<file path="src/rtl/vga_pkg.sv">
// Shared timing constants, coordinate width and axis phase type for the VGA
// raster timing generator.
package vga_pkg;

    localparam int unsigned COORD_W = 10;

    localparam int unsigned H_ACTIVE_DEF = 640;
    localparam int unsigned H_FP_DEF     = 16;
    localparam int unsigned H_SYNC_DEF   = 96;
    localparam int unsigned H_BP_DEF     = 48;

    localparam int unsigned V_ACTIVE_DEF = 480;
    localparam int unsigned V_FP_DEF     = 10;
    localparam int unsigned V_SYNC_DEF   = 2;
    localparam int unsigned V_BP_DEF     = 33;

    typedef enum logic [1:0] {PH_ACTIVE, PH_FP, PH_SYNC, PH_BP} vga_phase_t;

    function automatic logic sync_level(input vga_phase_t ph, input logic pol);
        return (ph == PH_SYNC) ? pol : ~pol;
    endfunction

endpackage

</file>
<file path="src/rtl/vga_axis_counter.sv">
// One raster axis: position counter plus ACTIVE/FP/SYNC/BP phase FSM, both
// stepping only when adv is high.
module vga_axis_counter
    import vga_pkg::*;
#(
    parameter int unsigned ACTIVE = H_ACTIVE_DEF,
    parameter int unsigned FP     = H_FP_DEF,
    parameter int unsigned SYNC   = H_SYNC_DEF,
    parameter int unsigned BP     = H_BP_DEF
) (
    input  logic               clk,
    input  logic               rst_n,
    input  logic               adv,
    output logic [COORD_W-1:0] count,
    output vga_phase_t         phase,
    output logic               wrap
);

    localparam int unsigned        TOTAL  = ACTIVE + FP + SYNC + BP;
    localparam logic [COORD_W-1:0] LAST   = COORD_W'(TOTAL - 1);
    localparam logic [COORD_W-1:0] B_FP   = COORD_W'(ACTIVE);
    localparam logic [COORD_W-1:0] B_SYNC = COORD_W'(ACTIVE + FP);
    localparam logic [COORD_W-1:0] B_BP   = COORD_W'(ACTIVE + FP + SYNC);

    logic [COORD_W-1:0] count_q, count_d;
    vga_phase_t         phase_q;

    always_comb begin
        count_d = (count_q == LAST) ? '0 : count_q + COORD_W'(1);
    end

    // Phase follows the position the counter is about to take, so both change together.
    always_ff @(posedge clk) begin
        if (!rst_n) begin
            count_q <= LAST;
            phase_q <= PH_BP;
        end else if (adv) begin
            count_q <= count_d;
            case (phase_q)
                PH_ACTIVE: if (count_d == B_FP)   phase_q <= PH_FP;
                PH_FP:     if (count_d == B_SYNC) phase_q <= PH_SYNC;
                PH_SYNC:   if (count_d == B_BP)   phase_q <= PH_BP;
                PH_BP:     if (count_d == '0)     phase_q <= PH_ACTIVE;
            endcase
        end
    end

    assign count = count_q;
    assign phase = phase_q;
    assign wrap  = (count_q == LAST);

endmodule

</file>
<file path="src/rtl/vga_timing_gen.sv">
// VGA raster timing generator on a single clock: pixel-rate enable, syncs,
// display enable and pixel coordinates.
module vga_timing_gen
    import vga_pkg::*;
#(
    parameter int unsigned CLK_DIV  = 2,
    parameter int unsigned H_ACTIVE = H_ACTIVE_DEF,
    parameter int unsigned H_FP     = H_FP_DEF,
    parameter int unsigned H_SYNC   = H_SYNC_DEF,
    parameter int unsigned H_BP     = H_BP_DEF,
    parameter int unsigned V_ACTIVE = V_ACTIVE_DEF,
    parameter int unsigned V_FP     = V_FP_DEF,
    parameter int unsigned V_SYNC   = V_SYNC_DEF,
    parameter int unsigned V_BP     = V_BP_DEF,
    parameter logic        SYNC_POL = 1'b0
) (
    input  logic               clk,
    input  logic               rst_n,
    output logic               pix_en,
    output logic               hsync,
    output logic               vsync,
    output logic               de,
    output logic [COORD_W-1:0] x,
    output logic [COORD_W-1:0] y,
    output logic               line_start,
    output logic               frame_start
);

    localparam int unsigned    DIV_W    = (CLK_DIV > 1) ? $clog2(CLK_DIV) : 1;
    localparam logic [DIV_W-1:0] DIV_LAST = DIV_W'(CLK_DIV - 1);

    logic [DIV_W-1:0] div_q;
    logic             pix_en_q;
    logic             tick;
    logic             h_wrap, v_wrap;
    vga_phase_t       h_phase, v_phase;

    // Reset parks the divider on its last count so the first released edge is a tick.
    assign tick = (div_q == DIV_LAST);

    always_ff @(posedge clk) begin
        if (!rst_n) begin
            div_q    <= DIV_LAST;
            pix_en_q <= 1'b0;
        end else begin
            div_q    <= tick ? '0 : div_q + DIV_W'(1);
            pix_en_q <= tick;
        end
    end

    vga_axis_counter #(
        .ACTIVE (H_ACTIVE),
        .FP     (H_FP),
        .SYNC   (H_SYNC),
        .BP     (H_BP)
    ) u_h (
        .clk   (clk),
        .rst_n (rst_n),
        .adv   (tick),
        .count (x),
        .phase (h_phase),
        .wrap  (h_wrap)
    );

    vga_axis_counter #(
        .ACTIVE (V_ACTIVE),
        .FP     (V_FP),
        .SYNC   (V_SYNC),
        .BP     (V_BP)
    ) u_v (
        .clk   (clk),
        .rst_n (rst_n),
        .adv   (tick & h_wrap),
        .count (y),
        .phase (v_phase),
        .wrap  (v_wrap)
    );

    assign pix_en      = pix_en_q;
    assign hsync       = sync_level(h_phase, SYNC_POL);
    assign vsync       = sync_level(v_phase, SYNC_POL);
    assign de          = (h_phase == PH_ACTIVE) && (v_phase == PH_ACTIVE);
    assign line_start  = (x == '0);
    assign frame_start = (x == '0) && (y == '0);

    logic unused_v_wrap;
    assign unused_v_wrap = v_wrap;

endmodule

</file>
<file path="config.mk">
export PLATFORM = asap7
export DESIGN_NAME = vga_timing_gen
export DESIGN_NICKNAME = d
export VERILOG_FILES = /design/src/rtl/vga_pkg.sv /design/src/rtl/vga_axis_counter.sv /design/src/rtl/vga_timing_gen.sv
export SDC_FILE = /design/constraint.sdc
export NUM_CORES = 1
export LEC_CHECK = 0
export BUFFER_PORTS_ARGS = -buffer_cell BUFx4_ASAP7_75t_R
export CORE_MARGIN = 0.5
export CORE_UTILIZATION = 45
export CORNER = TC
export CTS_CLUSTER_SIZE = 16
export DETAILED_ROUTE_END_ITERATION = 8
export GPL_ROUTABILITY_DRIVEN = 0
export HOLD_SLACK_MARGIN = 3.0
export PLACE_DENSITY = 0.66
export SLEW_MARGIN = 0
export SYNTH_ARGS = -nofsm -noshare
export SYNTH_HDL_FRONTEND = slang
export SYNTH_HIERARCHICAL = 1
export SYNTH_MINIMUM_KEEP_SIZE = 0
export SYNTH_SLANG_ARGS = --single-unit
</file>
<file path="constraint.sdc">
# times in ps, capacitances in fF
create_clock -name clk -period 330 [get_ports clk]
set_input_delay 82.5 -clock clk [delete_from_list [all_inputs] [get_ports clk]]
set_output_delay 82.5 -clock clk [all_outputs]
set_load 3 [all_outputs]
</file>
==> impl_metrics.json, run 1 <==
{
  "drt-pass1-iter-count": 4,
  "synth_fp_nets": 236,
  "maxCapViolCount": 0,
  "fin_skew_ps": 5.54,
  "critPathLaunchType": "flop",
  "holdWs_ps": 53.4,
  "critPathBufInv": 3,
  "cts_made_buffers": 3,
  "final_cell_mix": "BUFx3 (50), INVx1 (39), BUFx4 (25)",
  "die-width_um": 8.67,
  "ios": 28,
  "reg2reg_from": "u_h/count[2]",
  "grt_pass1_wl_um": 916,
  "hpwl_um": 413,
  "netlist_instances": 234,
  "placementRows": 28,
  "dp_slack_ps": -1.08,
  "path_clk_slew_ps": 50,
  "grt_max_degree": 21,
  "fin_crit_sh_pct": 109,
  "fmax_mhz": 2790,
  "grt-ovfl-total": 0,
  "worst_path_largest_cell_delay_ps": 64,
  "finalHoldViolCount": 0,
  "port_buffers": 27,
  "finalCriticalPeriod_ps": 358,
  "final_antenna_net_count": 0,
  "setup_violations": 7,
  "fillers": 337,
  "worstHoldStart": "rst_n",
  "wl_m3_um": 263,
  "tightest_slew_ps": 67.8,
  "end_kind": "primary output",
  "drv_slew": 0,
  "violations": "negative setup slack",
  "post-route-util_pct": 60.9,
  "die_area_um2": 75.2,
  "grt_pass1_vias": 2095,
  "ys_warn_count": 34,
  "hp-class": "primary input to flop",
  "drt-m2-wl_um": 235,
  "holdPathStages": 2,
  "m4_length_um": 38,
  "rr_endpoint": "u_v/phase[1]",
  "min_to": "u_v/count[2]",
  "viasPerCell": 6.29,
  "clock_latency_ps": 53,
  "crit_chain": "BUFx3 -> INVx3 -> OR4x1 -> OR4x1 -> NOR2x2 -> BUFx6f",
  "peakVddDrop_mv": 2.64,
  "power_density_nw_per_um2": 10800,
  "wire_per_inst_um": 1.53,
  "diodes": 0,
  "cp_slowest_cell": "DFFHQNx1",
  "path_class": "flop to primary output",
  "r2r_setup_slack_ps": -20,
  "cts.sink_count": 26,
  "total_power_uw": 380,
  "core_um2": 57.6,
  "area_delta_synth_final_pct": 32.3,
  "htree_levels": 1,
  "ff2ff_path_depth": 10,
  "start_util_pct": 46.0,
  "outcome": "complete, but fails checks",
  "tns_ps": -111,
  "layout.nets": 306,
  "required_ps": 248,
  "setup_ws_ps": -28.3,
  "slew_headroom_pct": 78.8,
  "drc": 0,
  "wl_um": 551,
  "drt_iter0_drc": 36,
  "grt.total_usage_pct": 9.28,
  "cp_common_cell": "OR4x1",
  "drive_gt1_share_pct": 44.6,
  "worstPathArrival_ps": 276,
  "die_h_um": 8.67,
  "crit_fanout": 3,
  "synth_area_per_cell_um2": 0.113,
  "cts_tree": "done",
  "vias": 2258,
  "p_leak_nw": 37.6,
  "clock_path_buffers": 2,
  "critPathTopFamily": "simple AND/OR/NAND/NOR gates",
  "cts-root-buf": "BUFx2",
  "rsz0062_at_grt": "true",
  "synth_area_um2": 26.5,
  "final_common_cell": "BUFx3"
}
worst reg2reg max path, delay by kind of cell (launching register included):
| kind | cells | stage delay [ps] |
|---|---|---|
| and+or+nand+nor | 8 | 248 |
| DFF | 1 | 64 |
| buffers and inverters | 1 | 23 |
| AOI/OAI and AO/OA | 1 | 22 |
metrics by stage:
stage / area (um2) / cells
6_report: 35.0 / 359
5_1_grt: 35.0 / 359
4_1_cts: 34.6 / 355
3_5_place_dp: 32.5 / 333
3_3_place_gp: 32.5 / 333
2_1_floorplan: 26.7 / 234
timing repair:
action                                  in CTS  in global routing
pin swaps                                   12                 16
setup buffers                               18                  4
resized for setup                            9                  6
endpoints found under the setup margin       5                 10
hold buffers                                 0                  0
per-layer routing:
layer	vias to the layer above	part of all wire, %	GRT usage (%)
M4	20	6.9	1.73
M3	117	48	17.4
M1	932	-	-
M6	0	0	0
M7	-	0	0
M5	0	2.4	2.49
M2	1189	43	23.4
registers in the layout (all words and copies together) (netlist names):
name,count
div_q,1
u_v/count,10
u_v/phase,2
pix_en,1
u_h/count,10
u_h/phase,2
cell type report:
class                      count  area (um2)  share of cell area, %
multi-input combinational    151        16.1                   45.9
sequential                    26        7.63                   21.8
timing repair buffer          78        7.36                   21.0
inverter                      44        2.03                   5.78
tap                           56        1.63                   4.66
clock buffer                   3       0.219                  0.624
clock inverter                 1      0.0729                  0.208
power breakdown:
group          switching (mW)  internal, mW
clock                  0.0311        0.0108
combinational           0.100         0.109
sequential             0.0140         0.114
worst max-delay path by stage:
stage,depth (start not counted),from,slack (ps),to
2_1_floorplan,10,u_h/count[2],-35,u_v/phase[1]
3_3_place_gp,9,u_h/count[3],1,u_v/phase[1]
3_5_place_dp,9,u_h/count[2],-1,u_v/phase[1]
4_1_cts,6,u_h/count[1],-24,frame_start
5_1_grt,6,u_h/count[0],-34,frame_start
6_report,6,u_h/count[0],-28,frame_start
Power figures use the tool's default switching activity.
==> run 2, diff against run 1 <==
CORE_MARGIN = 2   (was 0.5)
PLACE_DENSITY = 0.73   (was 0.66)
==> run 2 against run 1 <==
Effect of this change: design area shrank 0.92%; register-to-register slack is essentially flat; core utilization rose by 1.7 points; highest routed layer unchanged; global-route usage shrank 4.1 points; the run still ends with negative setup slack unresolved; largest cell class unchanged; critical path depth is the same; clock skew decreased by 0.65 ps; clock power up 5.7%; sequential share of layout area up 0.20 points; combinational power is 3% lower; critical endpoint is now line_start; cell count fell by 1.7%.
==> impl_metrics.json, run 2 (same netlist as run 1, synthesis figures left out) <==
{
  "postPlaceCellArea_um2": 32.5,
  "viasPerCell": 6.47,
  "hp-class": "primary input to flop",
  "fin_crit_sh_pct": 108,
  "final_cell_mix": "BUFx3 (45), INVx1 (38), BUFx4 (25)",
  "die_area_um2": 136,
  "cts-root-buf": "BUFx2",
  "wire_per_inst_um": 1.66,
  "diodes": 0,
  "fillers": 317,
  "fin_skew_ps": 4.89,
  "seqPwrFrac_pct": 34.5,
  "cts_made_buffers": 3,
  "clock_path_buffers": 2,
  "drt-pass1-iter-count": 3,
  "cp_slowest_cell": "DFFHQNx1",
  "violations": "negative setup slack",
  "drv_slew": 0,
  "grt_max_degree": 21,
  "fmax_mhz": 2820,
  "path_class": "flop to primary output",
  "setup_ws_ps": -25.1,
  "grt-ovfl-total": 0,
  "wl_m3_um": 287,
  "setup_violations": 10,
  "worst_path_largest_cell_delay_ps": 64,
  "p_leak_nw": 37.3,
  "stdcell_count": 353,
  "core_um2": 55.5,
  "design_area_um2": 34.7,
  "outcome": "complete, but fails checks",
  "hpwl_um": 446,
  "layout.nets": 302,
  "crit_chain": "BUFx3 -> INVx2 -> OR4x1 -> OR4x1 -> INVx2 -> BUFx6f",
  "dp_cells": 332,
  "drive_gt1_share_pct": 43.8,
  "ctsHoldBuffers": 0,
  "die-width_um": 11.7,
  "cts.sink_count": 26,
  "grt.total_usage_pct": 5.18,
  "placementRows": 27,
  "critPathLaunchType": "flop",
  "tightest_slew_ps": 63.8,
  "end_kind": "primary output",
  "p_sw_share_pct": 37.9,
  "area_delta_synth_final_pct": 31.1,
  "drc": 0,
  "required_ps": 248,
  "p_clk_share_pct": 11.8,
  "p_sw_uw": 142,
  "p_int_uw": 233,
  "die_h_um": 11.7,
  "maxCapViolCount": 0,
  "wl_um": 585,
  "drt-m2-wl_um": 236,
  "final_common_cell": "BUFx3",
  "clock_latency_ps": 52,
  "start_util_pct": 47.7,
  "port_buffers": 27,
  "grt_pass1_vias": 2059,
  "ios": 28,
  "power_density_nw_per_um2": 10800,
  "m4_length_um": 49,
  "worstPathArrival_ps": 273,
  "slew_headroom_pct": 80.0,
  "peakVddDrop_mv": 3.13,
  "rsz0062_at_grt": "true",
  "finalHoldViolCount": 0,
  "combPwrFrac_pct": 53.7,
  "finalCriticalPeriod_ps": 355,
  "crit_fanout": 2,
  "cts_tree": "done",
  "drt_iter0_drc": 40,
  "grt_pass1_wl_um": 946,
  "path_clk_slew_ps": 44,
  "vias": 2283,
  "final_antenna_net_count": 0,
  "htree_levels": 1
}
run 2: repair_timing:
action | in CTS | in global routing
setup endpoints to repair | 3 | 9
pin swaps | 8 | 11
setup buffers | 12 | 5
gates resized for setup | 10 | 6
run 2: area by class of cell:
| type | instances | area, um2 | area share [%] |
|---|---|---|---|
| Inverter | 44 | 2.03 | 5.84 |
| Timing Repair Buffer | 74 | 7.07 | 20.4 |
| Sequential cell | 26 | 7.63 | 22.0 |
| Multi-Input combinational cell | 151 | 16.1 | 46.3 |
| Tap cell | 54 | 1.57 | 4.54 |
| Clock buffer | 4 | 0.335 | 0.966 |
run 2: stage by stage:
stage	total power, mW	TNS [ps]	hold slack [ps]	util, %	setup WS (ps)
6_report	0.376	-154	55.3	62.5	-25.1
5_1_grt	0.388	-259	53.5	62.5	-34.7
4_1_cts	0.372	-83.5	53.8	61.5	-23.5
3_5_place_dp	0.320	0	77.8	58.6	1.60
3_3_place_gp	0.320	0	77.7	58.6	4.44
2_1_floorplan	0.276	-117	65.8	-	-35.3
run 2: power by group through the flow:
stage                     combinational (mW)  sequential (mW)  clock (mW)
after global placement                 0.183            0.136           0
after CTS                              0.198            0.129      0.0449
final                                  0.202            0.130      0.0443
after floorplan                        0.143            0.133           0
after global routing                   0.211            0.131      0.0467
after detailed placement               0.183            0.137           0
run 2: worst paths after layout:
path | cells after the start | slack [ps] | endpoint | start
worst min-delay path | 2 | 55 | u_h/count[0] | rst_n
worst max-delay path | 6 | -25 | line_start | u_h/count[0]
worst max register to register | 10 | -21 | u_h/count[8] | u_h/count[0]
worst min register to register | 2 | 73 | pix_en | div_q
run 2: worst max-delay path, delay by kind of cell, from the launching register on:
kind / cells / cell delay, ps
flip-flops: 1 / 64
buffers and inverters: 4 / 65
AND/OR/NAND/NOR: 2 / 91
run 2: metal layers:
layer,share of wire (%),track usage (%)
M2,40,11.9
M3,49,10.1
M4,8.4,1.56
M5,1.9,1.36
M6,0,0
M7,0,0
==> run 3, diff against run 2 <==
MAX_ROUTING_LAYER = M5   (was not set)
==> run 3 against run 2 <==
Effect of this change: the flow still finishes with violations (negative setup slack); hold slack lost 0.33 ps; fmax is 0.31% higher; design area decreased by 2.5%; cell count shrank 2.3%; register-to-register slack improved by 14 ps; core utilization shrank 1.5 points; total power is 3.0% lower; die area did not move; worst setup slack better by 1.1 ps; non-clock buffer count decreased by 7; routed wire length fell by 1.4%; combinational power fell by 3%; largest power group unchanged; highest routed layer unchanged.
==> impl_metrics.json, run 3 (same netlist as run 1, synthesis figures left out) <==
{
  "slew_headroom_pct": 79.9,
  "layout.nets": 295,
  "reg2reg_from": "u_h/count[0]",
  "die-width_um": 11.7,
  "peakVddDrop_mv": 2.99,
  "placementRows": 27,
  "grt_pass1_vias": 2006,
  "crit_start": "u_h/count[1]",
  "port_buffers": 27,
  "clock_latency_ps": 52,
  "path_clk_slew_ps": 43,
  "final_common_cell": "BUFx3",
  "finalHoldViolCount": 0,
  "cts_tree": "done",
  "fin_skew_ps": 5.09,
  "cts-root-buf": "BUFx2",
  "cp_slowest_cell": "DFFHQNx1",
  "critPathTopFamily": "simple AND/OR/NAND/NOR gates",
  "cp_common_cell": "OR4x1",
  "outcome": "complete, but fails checks",
  "area_delta_synth_final_pct": 27.9,
  "htree_levels": 1,
  "final_antenna_net_count": 0,
  "wl_um": 577,
  "drc": 0,
  "maxCapViolCount": 0,
  "crit_fanout": 3,
  "crit_chain": "BUFx3 -> INVx2 -> OR4x1 -> OR4x1 -> NOR2x2 -> BUFx6f",
  "power_density_nw_per_um2": 10800,
  "final_cell_mix": "BUFx3 (40), INVx1 (38), BUFx4 (25)",
  "clock_path_buffers": 2,
  "viasPerCell": 6.40,
  "total_power_uw": 364,
  "grt_pass1_wl_um": 928,
  "vias": 2207,
  "drt_iter0_drc": 81,
  "register_area_um2": 7.63,
  "setup_ws_ps": -24.0,
  "drv_slew": 0,
  "fin_crit_sh_pct": 107,
  "grt_max_degree": 21,
  "fillers": 320,
  "required_ps": 248,
  "setup_violations": 4,
  "core_um2": 55.5,
  "tightest_slew_ps": 64.2,
  "ctsHoldBuffers": 0,
  "rsz0062_at_grt": "true",
  "fmax_mhz": 2830,
  "start_util_pct": 47.7,
  "drive_gt1_share_pct": 42.3,
  "hpwl_um": 442,
  "die_h_um": 11.7,
  "grt.total_usage_pct": 6.65,
  "p_leak_nw": 35.8,
  "finalCriticalPeriod_ps": 354,
  "cts.sink_count": 26,
  "cts_made_buffers": 3,
  "critPathBufInv": 3,
  "violations": "negative setup slack",
  "wire_per_inst_um": 1.67,
  "drt-pass1-iter-count": 3,
  "ff2ff_path_depth": 8,
  "multiInputGateArea_um2": 16.1,
  "diodes": 0,
  "die_area_um2": 136,
  "tns_ps": -54.3,
  "holdPathStages": 2,
  "critPathLaunchType": "flop",
  "worst_path_largest_cell_delay_ps": 62,
  "end_kind": "primary output",
  "cp.depth": 6,
  "grt-ovfl-total": 0,
  "path_class": "flop to primary output",
  "worstPathArrival_ps": 271,
  "ios": 28,
  "hp-class": "primary input to flop",
  "worstHoldStart": "rst_n"
}
run 3: changes by cell type in the layout (fill, tap and decap cells not counted), sizes merged:
cell / delta
BUF: -8
run 3: path summary, 6_finish.rpt:
path	end	slack, ps
worst min register to register	pix_en	73
worst max register to register	u_h/phase[1]	-7
worst min-delay path	u_h/count[0]	55
worst max-delay path	frame_start	-24
run 3: final cells by class:
class / count / share of cell area, %
flip-flops and latches: 26 / 22.5
clock buffers: 3 / 0.646
multi-input cells: 151 / 47.5
repair buffers: 67 / 18.7
well taps: 54 / 4.65
inverters: 44 / 5.94
run 3: timing repair:
action                                 4_1_cts  5_1_grt
pin swaps                                    3        4
setup endpoints to repair                    3        6
gates resized for setup                     10        2
endpoints found under the hold margin        0        0
setup buffers                                5        5
run 3: per-layer routing:
| layer | up-vias | global-route usage [%] | routed length, um |
|---|---|---|---|
| M5 | 0 | 1.66 | 20 |
| M2 | 1169 | 11.6 | 234 |
| M3 | 110 | 9.87 | 276 |
| M4 | 19 | 1.64 | 46 |
| M7 | - | - | 0 |
| M6 | 0 | - | 0 |
| M1 | 909 | - | - |
run 3: stage by stage:
step | utilization (%) | hold slack (ps) | instance area, um2 | instances | setup slack [ps]
after CTS | 60.2 | 55.2 | 33.4 | 340 | -23.9
after floorplan | - | 65.8 | 26.7 | 234 | -35.3
after global placement | 58.6 | 77.7 | 32.5 | 332 | 4.40
after detailed placement | 58.6 | 77.7 | 32.5 | 332 | 3.45
final | 61.0 | 55.0 | 33.9 | 345 | -24.0
after global routing | 61.0 | 53.5 | 33.9 | 345 | -32.2
run 3: report_power, final:
group / internal, mW / switching [mW] / total, mW
registers: 0.115 / 0.0165 / 0.131
clock network: 0.00957 / 0.0281 / 0.0376
logic: 0.100 / 0.0952 / 0.195
total: 0.224 / 0.140 / 0.364
